**src/rtl/spi_pkg.sv**
```systemverilog
// -----------------------------------------------------------------------------
// spi_pkg
// Shared definitions for the SPI slave (and its companion SPI master):
//   SPI_DATA_W      - default frame width in bits
//   SPI_SYNC_STAGES - default depth of the input synchronisers
//   spi_state_e     - two-state link FSM encoding (IDLE, ACTIVE)
// -----------------------------------------------------------------------------
package spi_pkg;

    localparam int SPI_DATA_W      = 8;
    localparam int SPI_SYNC_STAGES = 2;

    typedef enum logic {
        IDLE   = 1'b0,
        ACTIVE = 1'b1
    } spi_state_e;

endpackage : spi_pkg

```
**src/rtl/spi_slave_if.sv**
```systemverilog
// -----------------------------------------------------------------------------
// spi_slave_if
// The four SPI pins between a master and a slave.
//   sclk  - serial clock, driven by the master (idles low, mode 0)
//   mosi  - master-out / slave-in data, MSB first
//   cs_n  - active-low chip select, driven by the master
//   miso  - master-in / slave-out data, MSB first, driven by the slave
// Modports:
//   master - drives sclk/mosi/cs_n, reads miso
//   slave  - reads sclk/mosi/cs_n, drives miso
// -----------------------------------------------------------------------------
interface spi_slave_if;

    logic sclk;
    logic mosi;
    logic cs_n;
    logic miso;

    modport master (
        output sclk,
        output mosi,
        output cs_n,
        input  miso
    );

    modport slave (
        input  sclk,
        input  mosi,
        input  cs_n,
        output miso
    );

endinterface : spi_slave_if

```
**src/rtl/spi_sync.sv**
```systemverilog
// -----------------------------------------------------------------------------
// spi_sync
// Multi-flop synchroniser for one asynchronous single-bit input.
// Parameters:
//   STAGES  - number of flops in the chain (>= 2)
//   RST_VAL - value loaded into every flop on reset
// Ports:
//   clk     - destination clock
//   reset_n - asynchronous active-low reset
//   d       - asynchronous input
//   q       - synchronised output (last flop of the chain)
// -----------------------------------------------------------------------------
module spi_sync #(
    parameter int   STAGES  = 2,
    parameter logic RST_VAL = 1'b0
) (
    input  logic clk,
    input  logic reset_n,
    input  logic d,
    output logic q
);

    logic [STAGES-1:0] chain_q;

    always_ff @(posedge clk or negedge reset_n) begin
        if (!reset_n) begin
            chain_q <= {STAGES{RST_VAL}};
        end else begin
            chain_q <= {chain_q[STAGES-2:0], d};
        end
    end

    assign q = chain_q[STAGES-1];

endmodule : spi_sync

```
**src/rtl/spi_slave.sv**
```systemverilog
// -----------------------------------------------------------------------------
// spi_slave
// Mode-0 SPI slave oversampled by the system clock. The SPI pins are
// synchronised into clk, edges are detected on the synchronised copies and a
// two-state FSM (IDLE/ACTIVE) frames the transfer on cs_n.
// Parameters:
//   DATA_W      - frame width in bits (8)
//   SYNC_STAGES - synchroniser depth per SPI input (>= 2)
// Ports:
//   clk      - system clock, rising edge
//   reset_n  - asynchronous active-low reset
//   spi      - SPI pins (slave modport): sclk, mosi, cs_n in; miso out
//   tx_data  - byte returned to the master on the next frame
//   tx_load  - one-cycle strobe capturing tx_data into the transmit buffer
//   rx_data  - last complete received byte, held until the next frame ends
//   rx_valid - one-cycle pulse when rx_data updates
//   busy     - high while selected (state ACTIVE)
// -----------------------------------------------------------------------------
module spi_slave
    import spi_pkg::*;
#(
    parameter int DATA_W      = SPI_DATA_W,
    parameter int SYNC_STAGES = SPI_SYNC_STAGES
) (
    input  logic              clk,
    input  logic              reset_n,
    spi_slave_if.slave        spi,
    input  logic [DATA_W-1:0] tx_data,
    input  logic              tx_load,
    output logic [DATA_W-1:0] rx_data,
    output logic              rx_valid,
    output logic              busy
);

    localparam int CNT_W = (DATA_W > 1) ? $clog2(DATA_W) : 1;
    localparam logic [CNT_W-1:0] LAST_BIT = CNT_W'(DATA_W - 1);

    // ---- stage p0: synchronisers ----
    logic sclk_s;
    logic mosi_s;
    logic cs_s;

    spi_sync #(.STAGES(SYNC_STAGES), .RST_VAL(1'b0)) u_sync_sclk (
        .clk     (clk),
        .reset_n (reset_n),
        .d       (spi.sclk),
        .q       (sclk_s)
    );

    spi_sync #(.STAGES(SYNC_STAGES), .RST_VAL(1'b0)) u_sync_mosi (
        .clk     (clk),
        .reset_n (reset_n),
        .d       (spi.mosi),
        .q       (mosi_s)
    );

    // cs_n resets high so an idle bus does not look selected.
    spi_sync #(.STAGES(SYNC_STAGES), .RST_VAL(1'b1)) u_sync_cs (
        .clk     (clk),
        .reset_n (reset_n),
        .d       (spi.cs_n),
        .q       (cs_s)
    );

    // ---- stage p1: edge detection ----
    logic                 sclk_s_p1;
    logic                 cs_s_p1;
    // Fills with ones after reset; the cs_n synchroniser holds its reset value
    // until the whole chain has seen real pin samples. A cs_n held low across
    // reset release would otherwise look like a fresh falling edge.
    logic [SYNC_STAGES:0] sync_ready_q;

    always_ff @(posedge clk or negedge reset_n) begin
        if (!reset_n) begin
            sclk_s_p1    <= 1'b0;
            cs_s_p1      <= 1'b1;
            sync_ready_q <= '0;
        end else begin
            sclk_s_p1    <= sclk_s;
            cs_s_p1      <= cs_s;
            sync_ready_q <= {sync_ready_q[SYNC_STAGES-1:0], 1'b1};
        end
    end

    logic sclk_rise;
    logic sclk_fall;
    logic cs_fall;
    logic cs_rise;

    assign sclk_rise = sclk_s & ~sclk_s_p1;
    assign sclk_fall = ~sclk_s & sclk_s_p1;
    assign cs_fall   = ~cs_s & cs_s_p1 & sync_ready_q[SYNC_STAGES];
    assign cs_rise   = cs_s & ~cs_s_p1;

    // ---- FSM ----
    spi_state_e state_q;
    spi_state_e state_d;

    always_comb begin
        state_d = state_q;
        unique case (state_q)
            IDLE:    if (cs_fall) state_d = ACTIVE;
            ACTIVE:  if (cs_rise) state_d = IDLE;
            default: state_d = IDLE;
        endcase
    end

    // ---- stage p2: shift registers and outputs ----
    logic [DATA_W-1:0] tx_buf;
    logic [DATA_W-1:0] tx_buf_nxt;
    logic [DATA_W-1:0] tx_sr;
    logic [DATA_W-1:0] rx_sr;
    logic [DATA_W-1:0] rx_shift;
    logic [CNT_W-1:0]  bit_cnt;

    // A load in the same cycle as a frame (re)start wins over the old buffer.
    assign tx_buf_nxt = tx_load ? tx_data : tx_buf;
    assign rx_shift   = {rx_sr[DATA_W-2:0], mosi_s};

    always_ff @(posedge clk or negedge reset_n) begin
        if (!reset_n) begin
            state_q  <= IDLE;
            tx_buf   <= '0;
            tx_sr    <= '0;
            rx_sr    <= '0;
            bit_cnt  <= '0;
            rx_data  <= '0;
            rx_valid <= 1'b0;
        end else begin
            state_q  <= state_d;
            tx_buf   <= tx_buf_nxt;
            rx_valid <= 1'b0;

            if (state_q == IDLE) begin
                if (cs_fall) begin
                    bit_cnt <= '0;
                    rx_sr   <= '0;
                    tx_sr   <= tx_buf_nxt;
                end
            end else if (cs_rise) begin
                // Deselect: abandon any partial frame.
                bit_cnt <= '0;
                rx_sr   <= '0;
                tx_sr   <= '0;
            end else begin
                if (sclk_rise) begin
                    rx_sr <= rx_shift;
                    if (bit_cnt == LAST_BIT) begin
                        bit_cnt  <= '0;
                        rx_data  <= rx_shift;
                        rx_valid <= 1'b1;
                    end else begin
                        bit_cnt <= bit_cnt + 1'b1;
                    end
                end
                if (sclk_fall) begin
                    // Counter at zero on a falling edge means a frame just
                    // completed: start the next one from the buffer.
                    if (bit_cnt == '0) begin
                        tx_sr <= tx_buf_nxt;
                    end else begin
                        tx_sr <= {tx_sr[DATA_W-2:0], 1'b0};
                    end
                end
            end
        end
    end

    assign busy     = (state_q == ACTIVE);
    assign spi.miso = busy & tx_sr[DATA_W-1];

endmodule : spi_slave

```
**src/flat_wrapper.sv**
```systemverilog
// flat-port wrapper written by rule: the top's interface ports become plain ports
module spi_slave_flat import spi_pkg::*;
#(
    parameter int DATA_W      = SPI_DATA_W,
    parameter int SYNC_STAGES = SPI_SYNC_STAGES
)
  (clk, reset_n, tx_data, tx_load, rx_data, rx_valid, busy, spi_sclk, spi_mosi, spi_cs_n, spi_miso);
  spi_slave_if spi_i ();
  input  logic clk;
  input  logic reset_n;
  input  logic [DATA_W-1:0] tx_data;
  input  logic tx_load;
  output logic [DATA_W-1:0] rx_data;
  output logic rx_valid;
  output logic busy;
  input wire logic [$bits(spi_i.sclk)-1:0] spi_sclk;
  input wire logic [$bits(spi_i.mosi)-1:0] spi_mosi;
  input wire logic [$bits(spi_i.cs_n)-1:0] spi_cs_n;
  output wire logic [$bits(spi_i.miso)-1:0] spi_miso;
  assign spi_i.sclk = spi_sclk;
  assign spi_i.mosi = spi_mosi;
  assign spi_i.cs_n = spi_cs_n;
  assign spi_miso = spi_i.miso;
  spi_slave #(.DATA_W(DATA_W), .SYNC_STAGES(SYNC_STAGES)) u_core (.clk(clk), .reset_n(reset_n), .spi(spi_i), .tx_data(tx_data), .tx_load(tx_load), .rx_data(rx_data), .rx_valid(rx_valid), .busy(busy));
endmodule
```
**config.mk**
```make
export PLATFORM = asap7
export DESIGN_NAME = spi_slave_flat
export DESIGN_NICKNAME = d
export VERILOG_FILES = /design/src/rtl/spi_pkg.sv /design/src/rtl/spi_slave_if.sv /design/src/rtl/spi_sync.sv /design/src/rtl/spi_slave.sv /design/src/flat_wrapper.sv
export SDC_FILE = /design/constraint.sdc
export NUM_CORES = 1
export LEC_CHECK = 0
export BUFFER_PORTS_ARGS = -buffer_cell BUFx4_ASAP7_75t_R
export CAP_MARGIN = 40
export CORE_ASPECT_RATIO = 0.7
export CORE_UTILIZATION = 40
export CORNER = TC
export CTS_BUF_LIST = BUFx16f_ASAP7_75t_R
export CTS_CLUSTER_DIAMETER = 8
export DETAILED_ROUTE_END_ITERATION = 6
export GPL_TIMING_DRIVEN = 0
export MAX_ROUTING_LAYER = M5
export PLACE_DENSITY = 0.59
export SLEW_MARGIN = 10
export SYNTH_ARGS = -nofsm -noshare
export SYNTH_HDL_FRONTEND = slang
export SYNTH_SLANG_ARGS = --single-unit
export TNS_END_PERCENT = 1
```
**constraint.sdc**
```tcl
# times in ps, capacitances in fF
create_clock -name clk -period 226 [get_ports clk]
set_clock_uncertainty 15 [all_clocks]
set_input_delay 11.3 -clock clk [delete_from_list [all_inputs] [get_ports clk]]
set_output_delay 11.3 -clock clk [all_outputs]
set_load 1 [all_outputs]
```
==> impl_results.md, run 1 <==
- Max Slew Vio Count: 0
- Routed length per placed instance: 1.48 um
- P&R area growth vs syn: 34.4%
- Final #Nets: 318
- Gr usage total: 7.66%
- Synth Cell Area: 30.8 um2
- DPL Wire Length: 342 um
- Worst stage delay on the critical path: 57 ps
- Worst setup EP type: flop
- Port bufs: 23
- Effective utilization at floorplan: 42.1%
- Number of global-route vias before repair: 1888
- # fillers: 384
- Die area: 117 um2
- Hold Path Class: in -> reg
- DIE HEIGHT: 9.34 um
- Final Hold Viols: 0
- Required @ worst endpoint: 233 ps
- Wl on M2: 235 um
- Drt first pass iters: 5
- Synth area leaders: DFFASRHQNx1 (58%), OA21x2 (7.6%), NAND2x1 (5.1%)
- Final worst path period share: 111%
- Setup WS post-layout: -26.0 ps
- Distinct cells, synth: 26
- PwrDens: 14800 mW/mm2
- Root Buffer: BUFx16f
- Ports: 25
- Commonest cells after routing, fill and taps aside: TIEHIx1 (48), DFFASRHQNx1 (47), INVx1 (27)
- Startpoint Class: flop
- Top cell type's share of synthesized area: 57.8%
- M4 routed WL: 50 um
- Synth Area per Inst: 0.160 um2
- DR WL M3: 227 um
- Failing checks: setup timing
- Status: complete, but fails checks
- Clock Latency Late Sink: 41 ps
- Relative slew slack: 36.9%
- Die X: 12.5 um
- R2r setup slk: -26 ps
- Antenna cell count: 0
- Crit path time final: 252 ps
- Max clock buf depth: 2
- Cts bufs inserted: 5
- Vias/cell: 5.81
- Fin cells: 355
- Initial DRC Count: 64
- Syn. warnings: 1
- Routed Antenna Nets: 0
- # DRC: 0
- # rows: 26
- Synth area leader: DFFASRHQNx1
- Max-cap violations: 0
- Sequential-to-total area share from yosys stat: 57.8%
- First-pass GRT wire length: 875 um
- Max H-tree Level: 2
- Critical-path top delay cell: DFFASRHQNx1
- Final wirelength: 526 um
- Most common cell after layout, fill and taps aside: TIEHIx1
- Flops & latches, synth: 47
- Worst Path Buf+Inv: 2
- Setup Viol. Count Final: 26
- Fmax: 3.97 GHz
- Core Region: 73.2 um2
- CP cell instances: BUFx6f -> INVx5 -> OR4x2 -> OAI21x1 -> AND4x1 -> AO21x2
- Clock sink total: 47
- Pleak: 0.0314 uW
- Routed vias: 2063
- CP top delay family: simple AND/OR/NAND/NOR gates
- # placed instances: 314
- WS Path Type: reg -> reg
- Post-Place Worst Slack: -48.8 ps
- Worst vdd ir: 6.90 mV
- Gate Count Post-Synth: 192
- CTS tree: built
- Routability cong.: 0.572
- Worst-Margin Slew: 202 ps
- Pin count of the biggest net entering global routing: 45
- RSZ-0062 raised after global routing: true
- Crit Path Max Fanout: 5
- Worst Path Arrival: 259 ps
- Share of layout cells above drive strength 1: 36.0%
- Worst-path clk slew: 11 ps
- Grt ovf: 0
## kinds of logic (layout without fill, tap and decap cells)
logic type,count (synthesis),in the layout,share of synthesized area (%)
compound gates,63,64,21.9
simple gates,41,41,12.0
buf+inv,40,103,8.14
flops,47,47,57.8
other cells,1,48,0.142
## final cells by class
class                   instances  area (um2)  share of cell area [%]
plain buffers                   8        1.09                    2.64
clock buffers                   5        1.60                    3.87
clock inverters                 1      0.0437                   0.106
inverters                      30        1.43                    3.45
multi-input cells             105        10.6                    25.7
flip-flops and latches         47        17.8                    43.0
well taps                      52        1.52                    3.66
tie cells                      48        2.10                    5.07
repair buffers                 59        5.16                    12.5
## cells in the mapped netlist, drive strengths merged
library cell  instances
TIEHI                 1
AOI21                 5
NAND2                18
OR4                   1
AO22                  4
NOR2                  6
OR3                   9
OA21                 23
AND3                  1
OAI21                 9
INV                  30
AO221                 2
AND4                  5
AOI22                 2
AND2                  1
BUF                  10
DFFASRHQN            47
OA211                 2
AO21                 16
## repair_timing
item / 4_1_cts / 5_1_grt
gates cloned: 1 / 0
hold buffers: 23 / 0
endpoints found under the setup margin: 27 / 27
setup buffers: 10 / 3
resized for setup: 5 / 4
hold endpoints to repair: 58 / 0
pin swaps: 16 / 2
## stage by stage
stage | hold WS [ps] | total power, uW | TNS [ps] | instance area, um2 | utilization [%]
finish | 1.50 | 612 | -566 | 41.4 | 56.6
detailed placement | 8.86 | 349 | -1019 | 36.8 | 50.2
floorplan | -30.4 | 325 | -695 | 32.9 | -
CTS | 0.790 | 610 | -567 | 41.1 | 56.1
global route | 2.59 | 630 | -681 | 41.4 | 56.6
global placement | 8.79 | 349 | -999 | 36.8 | 50.2
## state kept, by name, indices dropped and copies added, names as in the netlist
| register | flops |
|---|---|
| u_core.rx_data | 8 |
| u_core.tx_buf | 8 |
| u_core.tx_sr | 8 |
| u_core.rx_sr | 7 |
| u_core.bit_cnt | 3 |
| u_core.sync_ready_q | 3 |
| u_core.u_sync_cs.chain_q | 2 |
| u_core.u_sync_mosi.chain_q | 2 |
| u_core.u_sync_sclk.chain_q | 2 |
| u_core.busy | 1 |
| u_core.cs_s_p1 | 1 |
| u_core.rx_valid | 1 |
| u_core.sclk_s_p1 | 1 |
## final timing paths
path,end,depth (start not counted),start
max in group asynchronous,u_core.tx_buf[4],5,reset_n
hold / removal,u_core.tx_buf[4],2,tx_load
setup / recovery,u_core.bit_cnt[1],6,u_core.busy
hold reg to reg,u_core.sync_ready_q[2],1,u_core.sync_ready_q[1]
setup reg to reg,u_core.bit_cnt[1],6,u_core.busy
min in group asynchronous,u_core.u_sync_cs.chain_q[0],5,reset_n
## power breakdown
group | switching [uW] | total [uW] | internal [uW]
sequential | 18.5 | 229 | 210
clock | 87.1 | 241 | 154
combinational | 70.5 | 142 | 71.7
## per-layer routing
layer / track usage [%] / part of all wire (%) / vias to the layer above
M7: - / 0 / -
M1: - / - / 807
M2: 15.1 / 45 / 1155
M3: 10.0 / 43 / 87
M6: - / 0 / 0
M4: 2.34 / 9.5 / 14
M5: 1.69 / 2.5 / 0
No activity file was read; power rests on OpenSTA's default activity.
==> run 2, diff against run 1 <==
- RECOVER_POWER: default -> 50
==> run 2 against run 1 <==
  * The flow still finishes with violations (setup timing)
  * Register-to-register slack hardly changed
  * Critical path type unchanged
  * Flip-flop and latch count stayed put
  * Utilization hardly changed
  * Cell count stayed put
==> impl_results.md, run 2 (synthesized netlist as in run 1, its figures left out) <==
- PwrDens: 14800 mW/mm2 (about the same)
- Grt ovf: 0 (unchanged)
- Final non-filler cell area: 41.4 um2 (about the same)
- Gr usage total: 7.66% (unchanged)
- Drt first pass iters: 5 (unchanged)
- Placed cell areas: 36.8 um2 (unchanged)
- Failing checks: setup timing
- Die area: 117 um2 (unchanged)
- Crit Path Max Fanout: 5 (unchanged)
- Pleak: 0.0314 uW (about the same)
- Fmax: 3.97 GHz (about the same)
- Clock Latency Late Sink: 41 ps (about the same)
- P_sw: 176 uW (about the same)
- Worst-Margin Slew: 202 ps (+0.000664 ps)
- Max Slew Vio Count: 0 (unchanged)
- Final wirelength: 526 um (unchanged)
- Routed vias: 2063 (unchanged)
- Worst stage delay on the critical path: 57 ps (about the same)
- Number of global-route vias before repair: 1888 (unchanged)
- CP cell instances: BUFx6f -> INVx5 -> OR4x2 -> OAI21x1 -> AND4x1 -> AO21x2
- Relative slew slack: 36.9% (about the same)
- Routed Antenna Nets: 0 (unchanged)
- WS Path Type: reg -> reg
- Worst Path Arrival: 259 ps (about the same)
- Setup Viol. Count Final: 26 (unchanged)
- Clock sink total: 47 (unchanged)
- Logic gate share of total power: 23.2% (about the same)
- Clk network pwr share: 39.3% (about the same)
- Max H-tree Level: 2 (unchanged)
- Worst vdd ir: 6.90 mV (about the same)
- Crit path time final: 252 ps (unchanged)
- Commonest cells after routing, fill and taps aside: TIEHIx1 (48), DFFASRHQNx1 (47), INVx1 (28)
- Pin count of the biggest net entering global routing: 45 (unchanged)
- Routed length per placed instance: 1.48 um (unchanged)
- Core Region: 73.2 um2 (unchanged)
- Final Hold Viols: 0 (unchanged)
- RSZ-0062 raised after global routing: true
- Int Pwr: 436 uW (about the same)
- Antenna cell count: 0 (unchanged)
- Most common cell after layout, fill and taps aside: TIEHIx1
- Share of layout cells above drive strength 1: 35.6% (-0.33 points)
- CTS tree: built
- CP top delay family: simple AND/OR/NAND/NOR gates
- Setup WS post-layout: -26.0 ps (unchanged)
- Worst setup EP type: flop
- # DRC: 0 (unchanged)
- Worst-path clk slew: 11 ps (about the same)
- Worst Path Buf+Inv: 2 (unchanged)
- Max-cap violations: 0 (unchanged)
- Status: complete, but fails checks
- Top Registers: u_core.rx_data: 8 flops, u_core.tx_buf: 8 flops, u_core.tx_sr: 8 flops
- DPL Wire Length: 342 um (unchanged)
- Final worst path period share: 111% (unchanged)
- Initial DRC Count: 64 (unchanged)
- DIE HEIGHT: 9.34 um (unchanged)
- Cts bufs inserted: 5 (unchanged)
- Ports: 25 (unchanged)
- Share of power burned in registers: 37.4% (about the same)
- Die X: 12.5 um (unchanged)
- Startpoint Class: flop
- Final #Nets: 318 (unchanged)
- First-pass GRT wire length: 875 um (unchanged)
- Switching portion of total power: 28.8% (about the same)
- Hold Path Class: in -> reg
- Vias/cell: 5.81 (unchanged)
- P&R area growth vs syn: 34.3% (about the same)
- Critical-path top delay cell: DFFASRHQNx1
- Routability cong.: 0.572 (unchanged)
- Required @ worst endpoint: 233 ps (about the same)
- Post-Place Worst Slack: -48.8 ps (unchanged)
- Max clock buf depth: 2 (unchanged)
- # rows: 26 (unchanged)
- Root Buffer: BUFx16f
- Effective utilization at floorplan: 42.1% (unchanged)
- Port bufs: 23 (unchanged)
## run 2: worst paths after layout
path,from,end,slack [ps],cells past startpoint
max,u_core.busy,u_core.bit_cnt[1],-26,6
min,tx_load,u_core.tx_buf[4],1,2
max reg2reg,u_core.busy,u_core.bit_cnt[1],-26,6
min reg2reg,u_core.sync_ready_q[1],u_core.sync_ready_q[2],32,1
max in group asynchronous,reset_n,u_core.tx_buf[4],89,5
min in group asynchronous,reset_n,u_core.u_sync_cs.chain_q[0],19,5
## run 2: power by group through the flow
| stage | combinational (uW) | clock (uW) | sequential, uW |
|---|---|---|---|
| after CTS | 139 | 242 | 229 |
| after floorplan | 94.6 | 0 | 230 |
| after detailed placement | 117 | 0 | 232 |
| after global placement | 116 | 0 | 233 |
| final | 142 | 241 | 229 |
| after global routing | 149 | 250 | 230 |
## run 2: final cells by class
class                   count  area (um2)
well taps                  52        1.52
clock buffers               5        1.60
plain buffers               8        1.09
repair buffers             59        5.16
inverters                  30        1.41
tie cells                  48        2.10
flip-flops and latches     47        17.8
fillers                   385        31.8
multi-input cells         105        10.6
clock inverters             1      0.0437
## run 2: repair_timing
item                       CTS  global route
setup buffers               10             3
resized for setup            5             4
hold buffers                23             0
hold endpoints to repair    58             0
gates cloned                 1             0
pin swaps                   16             2
setup endpoints to repair   27            27
## run 2: worst register-to-register path, stage delays in order (launching register included)
cell and delay [ps]:
DFFASRHQNx1 57, BUFx6f 23, INVx5 7, OR4x2 53, OAI21x1 24, AND4x1 36, AO21x2 18
## run 2: metal layers
metal | track usage (%) | routed length (um) | vias up
M7 | - | 0 | -
M6 | - | 0 | 0
M5 | 1.69 | 13 | 0
M4 | 2.34 | 50 | 14
M3 | 10.0 | 227 | 87
M2 | 15.1 | 235 | 1155
M1 | - | - | 807
## run 2: metrics by stage
step / cells / power, uW / hold slack, ps / TNS [ps] / utilization, %
after floorplan: 239 / 325 / -30.4 / -695 / -
after global placement: 314 / 349 / 8.79 / -999 / 50.2
after detailed placement: 314 / 349 / 8.86 / -1019 / 50.2
after CTS: 352 / 610 / 0.790 / -567 / 56.1
after global routing: 355 / 630 / 2.59 / -715 / 56.6
final: 355 / 612 / 1.50 / -600 / 56.6
==> run 3, diff against run 2 <==
- PLACE_DENSITY: 0.59 -> 0.57
- clock period: 226 -> 260 ps (I/O delays scaled with it)
==> run 3 against run 2 <==
  * Global-route usage down 0.22 points
  * Non-clock buffer count down 3
  * Critical endpoint is now u_core.tx_sr[4]
  * Flip-flop and latch count unchanged
  * Cell area down 0.85%
  * Largest cell class unchanged
  * Die area unchanged
  * Total power down 12%
  * Combinational power down 16%
  * The run now ends clean
==> impl_results.md, run 3 (synthesized netlist as in run 1, its figures left out) <==
- Status: complete, no violations
- Worst-Margin Slew: 132 ps (-70.2 ps)
- Required @ worst endpoint: 267 ps (+34 ps)
- Number of global-route vias before repair: 1759 (-6.8%)
- Routed vias: 2017 (-2.2%)
- Max H-tree Level: 2 (unchanged)
- Int Pwr: 378 uW (-13%)
- Pleak: 0.0306 uW (-2.7%)
- Final worst path period share: 98.5% (-13 points)
- Cts bufs inserted: 5 (unchanged)
- Drt first pass iters: 4 (-1)
- Routed Antenna Nets: 0 (unchanged)
- Logic gate share of total power: 22.3% (-0.9 points)
- Core Region: 73.2 um2 (unchanged)
- CP top delay family: flip-flops
- DPL Wire Length: 339 um (-0.91%)
- Worst Path Arrival: 263 ps (+4 ps)
- Final wirelength: 529 um (+0.57%)
- P_sw: 158 uW (-10%)
- Clk network pwr share: 40.3% (+1.0 points)
- Worst hold start: tx_load
- Switching portion of total power: 29.5% (+0.71 points)
- Effective utilization at floorplan: 42.1% (unchanged)
- Critical-path top delay cell: DFFASRHQNx1
- Routed length per placed instance: 1.49 um (+0.85%)
- Hold EP: u_core.tx_buf[4]
- DIE HEIGHT: 9.34 um (unchanged)
- Total power: 536 uW (-12%)
- Grt ovf: 0 (unchanged)
- Worst Hold Depth: 2 (unchanged)
- Final non-filler cell area: 41.0 um2 (-0.85%)
- Setup WS post-layout: 3.91 ps (+29.9 ps)
- Root Buffer: BUFx16f
- Commonest cells after routing, fill and taps aside: TIEHIx1 (48), DFFASRHQNx1 (47), INVx1 (26), BUFx2 (26), OA21x2 (24)
- Worst Path Buf+Inv: 2 (unchanged)
- Routability cong.: 0.557 (-2.6%)
- CTS tree: built
- P&R area growth vs syn: 33.2%
- R2r setup slk: 4 ps (+30 ps)
- Clock Latency Late Sink: 41 ps (about the same)
- CP cell instances: INVx2 -> OR3x2 -> BUFx6f -> NAND2x2 -> AO221x1 -> OA21x2
- Placed cell areas: 36.7 um2 (about the same)
- Max Slew Vio Count: 0 (unchanged)
- Critical R2R Launch: u_core.bit_cnt[0]
- Hold Path Class: in -> reg
- Max-cap violations: 0 (unchanged)
- Worst vdd ir: 5.78 mV (-16%)
- WS Path Type: reg -> reg
- Crit path time final: 256 ps (+4.10 ps)
- Gr usage total: 7.43% (-0.22 points)
- Die area: 117 um2 (unchanged)
- # rows: 26 (unchanged)
- First-pass GRT wire length: 836 um (-4.5%)
- Crit Path Max Fanout: 10 (+5)
- Clock sink total: 47 (unchanged)
- # placed instances: 314 (unchanged)
- Share of layout cells above drive strength 1: 35.8% (+0.12 points)
- Worst stage delay on the critical path: 74 ps (+18 ps)
- Top Registers: u_core.rx_data: 8 flops, u_core.tx_buf: 8 flops, u_core.tx_sr: 8 flops
- RSZ-0062 raised after global routing: true
- Max clock buf depth: 2 (unchanged)
- Worst-path clk slew: 11 ps (about the same)
- Antenna cell count: 0 (unchanged)
- Most common cell after layout, fill and taps aside: TIEHIx1
- Share of power burned in registers: 37.4% (about the same)
- Relative slew slack: 58.8% (+22 points)
- Initial DRC Count: 57 (-11%)
- Port bufs: 23 (unchanged)
- Post-Place Worst Slack: -16.4 ps (+32.4 ps)
- # DRC: 0 (unchanged)
- Startpoint Class: flop
- Pin count of the biggest net entering global routing: 28 (-38%)
- Multi-input gate area: 10.6 um2 (-0.14%)
- Final Hold Viols: 0 (unchanged)
- Die X: 12.5 um (unchanged)
- PwrDens: 13100 mW/mm2 (-12%)
- Ports: 25 (unchanged)
- Final #Nets: 315 (-0.94%)
- Fin cells: 354 (-0.28%)
- Reg2reg path depth: 6 (unchanged)
- FF+latch area: 17.8 um2 (unchanged)
- Reg-to-reg endpoint: u_core.tx_sr[4]
- Vias/cell: 5.70 (-2.0%)
- Setup Viol. Count Final: 0 (-100%)
- # fillers: 429 (+11%)
- Fmax: 3.90 GHz (-1.6%)
- Worst setup EP type: flop
run 3: power groups by stage:
stage	registers, uW	clock network [uW]	logic, uW
6_report	201	216	119
5_1_grt	202	225	126
4_1_cts	200	219	111
3_5_place_dp	202	0	102
3_3_place_gp	202	0	101
2_1_floorplan	200	0	82.1
run 3: cell type report:
| type | count | share of cell area (%) |
|---|---|---|
| well taps | 52 | 3.70 |
| flip-flops and latches | 47 | 43.4 |
| repair buffers | 56 | 11.9 |
| clock buffers | 5 | 3.91 |
| plain buffers | 8 | 2.17 |
| multi-input cells | 105 | 25.9 |
| tie cells | 48 | 5.12 |
| inverters | 30 | 3.52 |
| clock inverters | 3 | 0.391 |
run 3: worst max path at each step:
stage	start	end	slack, ps	depth (start not counted)
4_1_cts	u_core.bit_cnt[0]	u_core.tx_sr[4]	-4	6
3_5_place_dp	u_core.busy	u_core.rx_data[1]	-16	6
6_report	u_core.bit_cnt[0]	u_core.tx_sr[4]	4	6
3_3_place_gp	u_core.busy	u_core.rx_data[0]	-15	6
2_1_floorplan	u_core.cs_s_p1	u_core.rx_sr[1]	0.5	6
5_1_grt	u_core.busy	u_core.tx_sr[0]	-1	6
run 3: repair_timing:
action                                  4_1_cts  5_1_grt
hold buffers                                 21        0
gates resized for setup                       3        3
setup buffers                                 1       11
cloned                                        0        1
hold endpoints to repair                     58        0
pin swaps                                     6        4
endpoints found under the setup margin       22       22
run 3: layer usage:
metal	routed length, um	GRT usage (%)	vias to the layer above	share of wire [%]
M2	258	15.1	1124	49
M1	-	-	803	-
M3	223	9.35	72	42
M6	0	-	0	0
M5	13	1.84	0	2.5
M4	33	2.17	18	6.2
M7	0	-	-	0
run 3: worst register-to-register path, stage delays in order, from the launching register on:
cell and delay (ps):
DFFASRHQNx1 74, INVx2 17, OR3x2 44, BUFx6f 27, NAND2x2 12, AO221x1 26
OA21x2 21
run 3: through the flow:
step	hold WS (ps)	util (%)	TNS, ps
2_1_floorplan	-28.7	-	0
3_3_place_gp	10.5	50.2	-159
5_1_grt	5.04	56.1	-4.02
4_1_cts	2.31	55.0	-17.4
3_5_place_dp	10.6	50.2	-191
6_report	2.59	56.1	0
